==> src/rtl/seq_multiplier.sv <==
// Sequential radix-2 shift-add multiplier with optional two's-complement operands.
// It multiplies the operand magnitudes over WIDTH RUN cycles.
// It then applies the latched result sign in a single SIGN cycle.
// done pulses for one cycle when productHi/productLo take the new result.
module seq_multiplier #(
    parameter int WIDTH = 32
) (
    input  logic             clk,
    input  logic             reset,
    input  logic             start,
    input  logic             signedOp,
    input  logic [WIDTH-1:0] multiplicandIn,
    input  logic [WIDTH-1:0] multiplierIn,
    output logic             busy,
    output logic             done,
    output logic [WIDTH-1:0] productHi,
    output logic [WIDTH-1:0] productLo
);

    localparam int CW = (WIDTH > 1) ? $clog2(WIDTH) : 1;
    localparam logic [CW-1:0] LAST_STEP = CW'(WIDTH - 1);

    typedef enum logic [1:0] {
        IDLE = 2'd0,
        RUN  = 2'd1,
        SIGN = 2'd2
    } state_t;

    state_t               state_reg;
    logic [WIDTH-1:0]     mcand_reg;
    logic [WIDTH-1:0]     mplr_reg;
    logic [2*WIDTH-1:0]   acc_reg;
    logic [CW-1:0]        count_reg;
    logic                 sign_reg;

    logic [WIDTH-1:0]     mcand_mag;
    logic [WIDTH-1:0]     mplr_mag;
    logic                 sign_next;
    logic [WIDTH-1:0]     addend;
    logic [WIDTH:0]       sum;
    logic [2*WIDTH-1:0]   acc_step;
    logic [2*WIDTH-1:0]   acc_final;

    // Operand magnitudes, one shift-add step, and the sign-corrected final product
    always_comb begin
        mcand_mag = multiplicandIn;
        mplr_mag  = multiplierIn;
        if (signedOp && multiplicandIn[WIDTH-1]) begin
            mcand_mag = -multiplicandIn;
        end
        if (signedOp && multiplierIn[WIDTH-1]) begin
            mplr_mag = -multiplierIn;
        end
        sign_next = signedOp & (multiplicandIn[WIDTH-1] ^ multiplierIn[WIDTH-1]);

        // The carry out of the upper-half add becomes the new MSB after the shift
        addend    = mplr_reg[0] ? mcand_reg : '0;
        sum       = {1'b0, acc_reg[2*WIDTH-1:WIDTH]} + {1'b0, addend};
        acc_step  = {sum, acc_reg[WIDTH-1:1]};

        acc_final = sign_reg ? -acc_reg : acc_reg;
    end

    // Control FSM and datapath registers; reset wins over every other activity
    always_ff @(posedge clk) begin
        if (reset) begin
            state_reg <= IDLE;
            mcand_reg <= '0;
            mplr_reg  <= '0;
            acc_reg   <= '0;
            count_reg <= '0;
            sign_reg  <= 1'b0;
            done      <= 1'b0;
            productHi <= '0;
            productLo <= '0;
        end else begin
            done <= 1'b0;
            case (state_reg)
                IDLE: begin
                    if (start) begin
                        mcand_reg <= mcand_mag;
                        mplr_reg  <= mplr_mag;
                        sign_reg  <= sign_next;
                        acc_reg   <= '0;
                        count_reg <= '0;
                        state_reg <= RUN;
                    end
                end
                RUN: begin
                    acc_reg   <= acc_step;
                    mplr_reg  <= {1'b0, mplr_reg[WIDTH-1:1]};
                    count_reg <= count_reg + CW'(1);
                    if (count_reg == LAST_STEP) begin
                        state_reg <= SIGN;
                    end
                end
                SIGN: begin
                    productHi <= acc_final[2*WIDTH-1:WIDTH];
                    productLo <= acc_final[WIDTH-1:0];
                    done      <= 1'b1;
                    state_reg <= IDLE;
                end
                default: begin
                    state_reg <= IDLE;
                end
            endcase
        end
    end

    assign busy = (state_reg == RUN) || (state_reg == SIGN);

endmodule

==> config.mk <==
export PLATFORM = asap7
export DESIGN_NAME = seq_multiplier
export DESIGN_NICKNAME = d
export VERILOG_FILES = /design/src/rtl/seq_multiplier.sv
export SDC_FILE = /design/constraint.sdc
export NUM_CORES = 1
export LEC_CHECK = 0
export ABC_AREA = 1
export BUFFER_PORTS_ARGS = -buffer_cell BUFx4_ASAP7_75t_R
export CAP_MARGIN = 20
export CORE_AREA = 1 1 27.1 27.3
export CORNER = TC
export CTS_CLUSTER_DIAMETER = 30
export DETAILED_ROUTE_END_ITERATION = 8
export DIE_AREA = 0 0 28.1 28.3
export GPL_ROUTABILITY_DRIVEN = 0
export PLACE_DENSITY_LB_ADDON = 0.3
export SLEW_MARGIN = 25
export SYNTH_ARGS = -nofsm -noshare
export SYNTH_HDL_FRONTEND = slang
export SYNTH_SLANG_ARGS = --single-unit
==> constraint.sdc <==
# times in ps, capacitances in fF
create_clock -name clk -period 665 [get_ports clk]
set_input_delay 33.25 -clock clk [delete_from_list [all_inputs] [get_ports clk]]
set_output_delay 33.25 -clock clk [all_outputs]
set_load 0.5 [all_outputs]
==> results of run 1 <==
-- how the worst min path moves through the flow --
stage | cells past startpoint | endpoint | slack [ps]
2_1_floorplan | 2 | mcand_reg[28] | 42
3_3_place_gp | 2 | state_reg[1] | 66
3_5_place_dp | 2 | state_reg[1] | 66
4_1_cts | 4 | mcand_reg[16] | 0.3
5_1_grt | 4 | mcand_reg[29] | 0.2
6_report | 4 | mcand_reg[16] | 5
-- area by class of cell --
cell class,instances,area (um2)
Multi-Input combinational cell,1458,154
Clock buffer,23,6.68
Clock inverter,2,0.423
Fill cell,3439,422
Sequential cell,201,58.6
Timing Repair Buffer,169,17.2
Tap cell,243,7.09
Inverter,345,15.3
-- layout by cell type, fill, tap and decap left out, types with 19 or more instances in the layout --
cell type,Yosys,routed
BUFx2,87,19
AOI21x1,182,182
NAND2x1,195,195
DFFHQNx1,201,199
OA21x2,165,165
AND3x1,62,62
OR3x1,53,53
INVx1,335,329
AND2x2,46,46
OAI21x1,106,106
NAND2x2,29,29
AO21x1,183,183
NOR2x1,186,186
XOR2x2,95,95
BUFx4,0,133
AO32x1,34,34
-- layer usage --
layer / GRT usage [%] / routed length (um) / part of all wire (%) / vias up
M7: 0 / 0 / 0 / -
M6: 0 / 0 / 0 / 0
M5: 1.11 / 110 / 1.9 / 0
M4: 1.75 / 404 / 7.2 / 78
M3: 15.7 / 2540 / 45 / 741
M2: 22.2 / 2590 / 46 / 9737
M1: - / - / - / 7011
-- cell families after synthesis --
group,Yosys count
simple gates,666
compound gates,682
flops,201
buf+inv,444
xor+xnor,109
fa+ha+maj,1
-- worst min-delay path, cell delays in order --
cell and delay [ps]:
BUFx4 22, INVx1 12, XOR2x2 25, AOI21x1 9
-- stage by stage --
stage          utilization, %  hold slack [ps]  worst slack, ps
4_1_cts                  38.0            0.299              169
3_5_place_dp             36.8             66.0              223
5_1_grt                  38.1            0.162              139
2_1_floorplan               -             41.8              288
3_3_place_gp             36.8             66.1              230
6_report                 38.1             4.63              167
-- cells in the mapped netlist --
library cell / number
XNOR2x2: 14
BUFx2: 87
NAND3x1: 16
NAND2x1: 195
NAND3x2: 2
NOR2x1: 186
OR3x1: 53
OR4x1: 4
AO32x1: 34
AND3x4: 1
NAND2x2: 29
OR3x2: 5
INVx1: 335
OR5x1: 1
AOI22x1: 2
OA211x2: 5
BUFx12f: 4
OA21x2: 165
OAI22x1: 2
INVx2: 10
OR2x2: 14
BUFx3: 5
AOI21x1: 182
NOR3x1: 16
AND2x2: 46
AO21x1: 183
NOR2x2: 16
AND3x1: 62
FAx1: 1
AOI211x1: 2
OAI21x1: 106
BUFx6f: 2
AND4x1: 15
BUFx5: 1
XOR2x2: 95
NOR3x2: 1
DFFHQNx1: 201
AO31x2: 1
AND5x1: 4
-- power by group through the flow --
| stage | Clock, uW | Sequential, uW | Combinational [uW] |
|---|---|---|---|
| 6_report | 359 | 386 | 185 |
| 5_1_grt | 375 | 386 | 194 |
| 4_1_cts | 364 | 386 | 185 |
| 3_5_place_dp | 0 | 397 | 183 |
| 3_3_place_gp | 0 | 397 | 181 |
| 2_1_floorplan | 0 | 395 | 157 |
-- what timing repair did --
action,in CTS,in global routing
hold buffers,17,2
hold endpoints to repair,13,2
resized for setup,0,0
==> impl_metrics.tcl, run 1 <==
set metrics [dict create \
    outcome "complete, no violations" \
    slew_headroom_pct 30.2 \
    cp_num_cells 7 \
    largest_reg_flops 64 \
    ant_nets 0 \
    first_global_vias 16000 \
    r2r_slack_ps 217 \
    diodes 0 \
    tightest_slew_ps 223 \
    drive_gt1_share_pct 27.6 \
    synth_comb_area_leader "compound AO/OA/AOI/OAI gates" \
    ios 134 \
    clock-sinks 201 \
    maxSlewViolCount 0 \
    crit_slowest_cell "DFFHQNx1" \
    crit_type "flip-flop to primary output" \
    insertion_delay_ps 83 \
    final_cells 2441 \
    synth_top_area_cell "DFFHQNx1" \
    cp_max_fo 64 \
    cp_top_family "buffers and inverters" \
    clockBufferDepth 3 \
    regToRegEndpoint "acc_reg[63]" \
    drt-pass1-iter-count 3 \
    grt_max_degree 113 \
    p_sw_share_pct 27.8 \
    die_width_um 28.1 \
    critPathBufInv 5 \
    critPathLaunch "state_reg[1]" \
    combPwrFrac_pct 19.9 \
    clk_pin_slew_worst_paths_ps 15 \
    hpwl_mm 4.40 \
    crit_chain "INVx1 > NOR2x1 > BUFx6f > INVx2 > BUFx3 > NAND2x1 > BUFx4" \
    die_y_um 28.3 \
    die-area_um2 795 \
    r2r_cells 8 \
    p_clk_share_pct 38.6 \
    worstPathRequired_ps 632 \
    p_int_uw 671 \
    syn_nets 2172 \
    via_count 17600 \
    r2r-start "state_reg[1]" \
    synth_fa_ha_area_share_pct 0.0864 \
    cts_tree "done" \
    slowest_delay_ps 90 \
    row_count 97 \
    ir_drop_v 0.00249 \
    synth-compound-area-share_pct 30.5 \
    synth_top_area_share_pct 24.8 \
    cp-end-kind "primary output" \
    fmax_mhz 2010 \
    syn_to_final_growth_pct 9.85 \
    placed_area_um2 251 \
    crit_end "busy" \
    fin_skew_ps 7.09 \
    cts_root_buffer "BUFx8" \
    finalPower_uw 930 \
    synth.area.top_cells "DFFHQNx1, AOI21x1, NAND2x1" \
    synth_xor_xnor_area_share_pct 7.40 \
    grt_overflow 0 \
    drcViolationCount 0 \
    placed_cells 2395 \
    min_period_over_period_pct 74.9 \
    routed_wl_mm 5.64 \
    drt_iter0_drc 319 \
    power_frac_seq_pct 41.5 \
    rsz0062_at_grt "false" \
    htree_levels 1 \
    setup-tns-final_ps 0 \
    crit_arrival_ps 465 \
    cellLeakagePower_uw 0.257 \
    start_util_pct 34.7 \
    grt_usage_pct 8.38 \
    synth_area_um2 236 \
    wl_per_cell_um 2.31 \
    fin_crit_ps 498 \
    synth.avg_cell_area_um2 0.112 \
    power.net_switching_uw 259 \
    syn_inst 2103 \
    grt_first_pass_wirelength_mm 8.69 \
    cts_buffers 15 \
    final_hold_viol_count 0 \
    setup_violations 0 \
    hp-class "input pin to flip-flop" \
    worstHoldStart "multiplicandIn[16]" \
    power-per-cell-area_mw_per_mm2 3580 \
    layout.nets 2259 \
    synthDistinctLibCells 39 \
    startpoint_type "flip-flop" \
    portBuffers 133 \
    synth-simple-area-share_pct 27.3 \
    core_area_um2 682 \
    ys_seq_elements 201 \
    ys_warn_count 1 \
    finalInstanceArea_um2 260 \
    yosysSeqAreaShare_pct 24.8 \
    postCtsSetupRepairBufs 0 \
    vias_per_cell 7.20 \
    maxCapViolCount 0 \
]
No activity file was read; power rests on OpenSTA's default activity.
==> run 2: changes to the inputs <==
==> constraint.sdc (replaced) <==
# times in ps, capacitances in fF
create_clock -name clk -period 410 [get_ports clk]
set_input_delay 20.5 -clock clk [delete_from_list [all_inputs] [get_ports clk]]
set_output_delay 20.5 -clock clk [all_outputs]
set_load 0.5 [all_outputs]
==> impl_metrics.tcl, run 2 (synthesized netlist as in run 1, its figures left out) <==
set metrics [dict create \
    outcome "complete, no violations" \
    fmax_mhz 2570 \
    grt_first_pass_wirelength_mm 8.85 \
    wl_per_cell_um 2.26 \
    insertion_delay_ps 86 \
    cts_buffers 15 \
    largest_reg_flops 64 \
    crit_top_cell "NOR2x1" \
    crit_arrival_ps 463 \
    regToRegEndpoint "acc_reg[59]" \
    timing.final.ws_setup_ps 21.6 \
    drive_gt1_share_pct 30.1 \
    hold_slack_ps 4.98 \
    diodes 0 \
    drt-pass1-iter-count 4 \
    grt_overflow 0 \
    rsz0062_at_grt "false" \
    crit_slowest_cell "DFFHQNx2" \
    clk_pin_slew_worst_paths_ps 16 \
    drcViolationCount 0 \
    setup-tns-final_ps 0 \
    cts_tree "done" \
    finalInstanceArea_um2 266 \
    htree_levels 1 \
    clock-sinks 201 \
    routed_wl_mm 5.70 \
    place_ws_ps 33.7 \
    crit_chain "BUFx6f > NOR2x2 > NOR2x1 > NOR2x1 > NAND2x2 > NOR2x1 > NAND2x1 > NOR2x1 > NAND2x1 > AOI21x1 > OAI21x1 > AOI21x1" \
    combPwrFrac_pct 21.1 \
    setup_violations 0 \
    fin_skew_ps 7.81 \
    crit_end "acc_reg[59]" \
    grt_max_degree 113 \
    row_count 97 \
    slowest_delay_ps 64 \
    die-area_um2 795 \
    hp-class "input pin to flip-flop" \
    final_hold_viol_count 0 \
    die_width_um 28.1 \
    postCtsSetupRepairBufs 0 \
    r2r_cells 12 \
    maxSlewViolCount 0 \
    wl_m3_mm 2.53 \
    core_area_um2 682 \
    start_util_pct 34.7 \
    hpwl_mm 4.48 \
    placed_area_um2 253 \
    grt_usage_pct 8.56 \
    route.m4.wl_um 505 \
    p_int_uw 1050 \
    ant_nets 0 \
    drt_iter0_drc 281 \
    tightest_slew_ps 221 \
    p_sw_share_pct 29.4 \
    cts_root_buffer "BUFx8" \
    final_cell_mix "INVx1, DFFHQNx1, NAND2x1" \
    crit_type "flip-flop to flip-flop" \
    r2r-start "mplr_reg[0]" \
    syn_to_final_growth_pct 12.3 \
    first_global_vias 16400 \
    cp_max_fo 46 \
    ir_drop_v 0.00292 \
    critPathLaunch "mplr_reg[0]" \
    layout.nets 2339 \
    min_period_over_period_pct 94.7 \
    via_count 17800 \
    ios 134 \
    clockBufferDepth 3 \
    p_clk_share_pct 36.7 \
    r2r_slack_ps 22 \
    cp-end-kind "flip-flop" \
    cellLeakagePower_uw 0.264 \
    m2Wirelength_mm 2.58 \
    power.net_switching_uw 435 \
    worstPathRequired_ps 485 \
    slew_headroom_pct 30.9 \
    die_y_um 28.3 \
    power-per-cell-area_mw_per_mm2 5570 \
    power_frac_seq_pct 42.2 \
    startpoint_type "flip-flop" \
    fin_crit_ps 388 \
    portBuffers 133 \
    final_common_cell "INVx1" \
    maxCapViolCount 0 \
    vias_per_cell 7.05 \
]
[run 2: how the worst min path moves through the flow]
stage / startpoint / to / slack [ps] / cells past startpoint
final: multiplicandIn[30] / mcand_reg[30] / 5 / 5
after CTS: multiplicandIn[8] / mcand_reg[8] / 0.9 / 4
after detailed placement: multiplicandIn[28] / mcand_reg[28] / 56 / 3
after global placement: multiplicandIn[28] / mcand_reg[28] / 56 / 3
after floorplan: multiplicandIn[28] / mcand_reg[28] / 29 / 2
after global routing: multiplicandIn[8] / mcand_reg[8] / 0.7 / 4
[run 2: per-layer routing]
metal / vias to the layer above / GRT usage [%] / share of wire [%]
M6: 0 / 0 / 0.018
M2: 9663 / 22.9 / 45
M7: - / 0 / 0
M1: 7172 / - / -
M4: 81 / 1.93 / 8.9
M5: 2 / 1.04 / 1.6
M3: 862 / 15.9 / 44
[run 2: power by group through the flow]
stage | clock (uW) | combinational, uW | sequential, uW
finish | 543 | 312 | 625
global route | 569 | 328 | 625
CTS | 550 | 314 | 625
detailed placement | 0 | 301 | 644
global placement | 0 | 299 | 644
floorplan | 0 | 254 | 640
[run 2: area by class of cell]
type / instances / area [um2]
Timing Repair Buffer: 249 / 23.2
Inverter: 345 / 15.3
Tap cell: 243 / 7.09
Multi-Input combinational cell: 1458 / 154
Clock buffer: 19 / 5.53
Sequential cell: 201 / 58.6
Clock inverter: 7 / 1.41
Fill cell: 3463 / 416
[run 2: through the flow]
step / std cells / power [uW] / utilization, %
2_1_floorplan: 2103 / 894 / -
3_3_place_gp: 2421 / 943 / 37.1
3_5_place_dp: 2421 / 945 / 37.1
4_1_cts: 2522 / 1490 / 38.9
5_1_grt: 2522 / 1520 / 38.9
6_report: 2522 / 1480 / 38.9
[run 2: critical path, delay by kind of cell, from the launching register on]
family | cells | cell delay, ps
buf+inv | 1 | 38
flops | 1 | 64
compound gates | 3 | 45
simple gates | 8 | 214
[run 2: what timing repair did]
item / CTS / global route
hold endpoints to repair: 54 / 0
resized for setup: 0 / 0
hold buffers: 75 / 0
==> run 3: changes to the inputs <==
--- a/config.mk
+++ b/config.mk
@@ -11,6 +11,7 @@
 export CORE_AREA = 1 1 27.1 27.3
 export CORNER = TC
 export CTS_CLUSTER_DIAMETER = 30
+export CTS_CLUSTER_SIZE = 12
 export DETAILED_ROUTE_END_ITERATION = 8
 export DIE_AREA = 0 0 28.1 28.3
 export GPL_ROUTABILITY_DRIVEN = 0
==> constraint.sdc (replaced) <==
# times in ps, capacitances in fF
create_clock -name clk -period 400 [get_ports clk]
set_input_delay 20 -clock clk [delete_from_list [all_inputs] [get_ports clk]]
set_output_delay 20 -clock clk [all_outputs]
set_load 0.5 [all_outputs]
==> impl_metrics.tcl, run 3 (synthesized netlist as in run 1, its figures left out) <==
set metrics [dict create \
    place_ws_ps 22.0 \
    maxCapViolCount 0 \
    timing.final.ws_setup_ps 4.22 \
    core_area_um2 682 \
    final_common_cell "INVx1" \
    gr-usage-m3_pct 16.0 \
    fmax_mhz 2530 \
    grt_first_pass_wirelength_mm 8.83 \
    final_cell_mix "INVx1, DFFHQNx1, NAND2x1" \
    layout.nets 2395 \
    largest_reg_flops 64 \
    fin_crit_ps 396 \
    first_global_vias 16600 \
    rsz0062_at_grt "true" \
    die_y_um 28.3 \
    crit_type "flip-flop to flip-flop" \
    drt_iter0_drc 297 \
    clk_pin_slew_worst_paths_ps 13 \
    setup-tns-final_ps 0 \
    crit_chain "BUFx10 > OR3x2 > NAND2x2 > NOR2x1 > INVx2 > NOR2x1 > NAND2x1 > NOR2x1 > NAND2x1 > AOI21x1 > OAI21x1 > AOI21x1" \
    syn_to_final_growth_pct 14.1 \
    insertion_delay_ps 92 \
    busiest_layer "M2" \
    drcViolationCount 0 \
    worstPathRequired_ps 476 \
    cts_tree "done" \
    vias_per_cell 7.04 \
    grt_use_m4_pct 1.89 \
    grt_usage_pct 8.53 \
    clockBufferDepth 3 \
    cellLeakagePower_uw 0.270 \
    cts_root_buffer "BUFx8" \
    clock-sinks 201 \
    hpwl_mm 4.49 \
    drive_gt1_share_pct 31.8 \
    hold_slack_ps 3.37 \
    crit_top_cell "NOR2x1" \
    min_period_over_period_pct 98.9 \
    cp-end-kind "flip-flop" \
    start_util_pct 34.7 \
    die-area_um2 795 \
    routed_wl_mm 5.72 \
    crit_slowest_cell "DFFHQNx2" \
    via_count 18100 \
    grt_overflow 0 \
    drt-pass1-iter-count 4 \
    m2_usage_pct 22.6 \
    crit_arrival_ps 472 \
    finalPower_uw 1550 \
    power-per-cell-area_mw_per_mm2 5760 \
    startpoint_type "flip-flop" \
    die_width_um 28.1 \
    fin_skew_ps 10.1 \
    slowest_delay_ps 67 \
    r2r_slack_ps 4 \
    slew_headroom_pct 45.8 \
    cp_top_family "simple AND/OR/NAND/NOR gates" \
    maxSlewViolCount 0 \
    critPathBufInv 2 \
    cts_buffers 20 \
    htree_levels 1 \
    tightest_slew_ps 173 \
    diodes 0 \
    row_count 97 \
    grt_max_degree 113 \
    ir_drop_v 0.00287 \
    outcome "complete, no violations" \
    setup_violations 0 \
    ant_nets 0 \
    hp-class "input pin to flip-flop" \
    portBuffers 133 \
    wl_per_cell_um 2.22 \
    ios 134 \
    final_hold_viol_count 0 \
    cp_max_fo 44 \
]
==> run 3: path summary, 6_finish.rpt <==
kind | start | to | depth (start not counted)
min reg2reg | productHi[15] | productHi[15] | 2
max reg2reg | mplr_reg[0] | acc_reg[59] | 12
min | reset | mplr_reg[9] | 3
max | mplr_reg[0] | acc_reg[59] | 12
==> run 3: area by class of cell <==
| cell class | count | area, um2 |
|---|---|---|
| timing repair buffer | 300 | 27.3 |
| sequential | 201 | 58.6 |
| multi-input combinational | 1458 | 154 |
| tap | 243 | 7.09 |
| fill | 3431 | 412 |
| inverter | 345 | 15.3 |
| clock inverter | 1 | 0.379 |
| clock buffer | 25 | 6.47 |
==> run 3: worst reg2reg max path, stage delays in order (launching register included) <==
cell and delay, ps:
DFFHQNx2 67, BUFx10 34, OR3x2 90, NAND2x2 22, NOR2x1 25, INVx2 16, NOR2x1 22, NAND2x1 26
NOR2x1 20, NAND2x1 19, AOI21x1 13, OAI21x1 18, AOI21x1 13
==> run 3: per-stage QoR <==
step	area (um2)	cells	util, %
6_report	270	2573	39.6
5_1_grt	270	2573	39.6
4_1_cts	269	2571	39.5
3_5_place_dp	254	2435	37.3
3_3_place_gp	254	2435	37.3
2_1_floorplan	236	2103	-
==> run 3: layer usage <==
metal	vias to the layer above	wire length, um
M1	7279	-
M2	9909	2560
M3	846	2560
M4	84	504
M5	0	103
M6	0	0
M7	-	0
==> run 3: repair_timing <==
action | in CTS | in global routing
setup buffers | 0 | 1
hold buffers | 110 | 1
hold endpoints to repair | 59 | 1
setup endpoints to repair | 0 | 7
resized for setup | 0 | 5
==> run 3: report_power, final <==
part | total [uW] | switching (uW) | internal (uW)
clock | 580 | 242 | 338
combinational | 330 | 181 | 149
sequential | 645 | 17.0 | 627
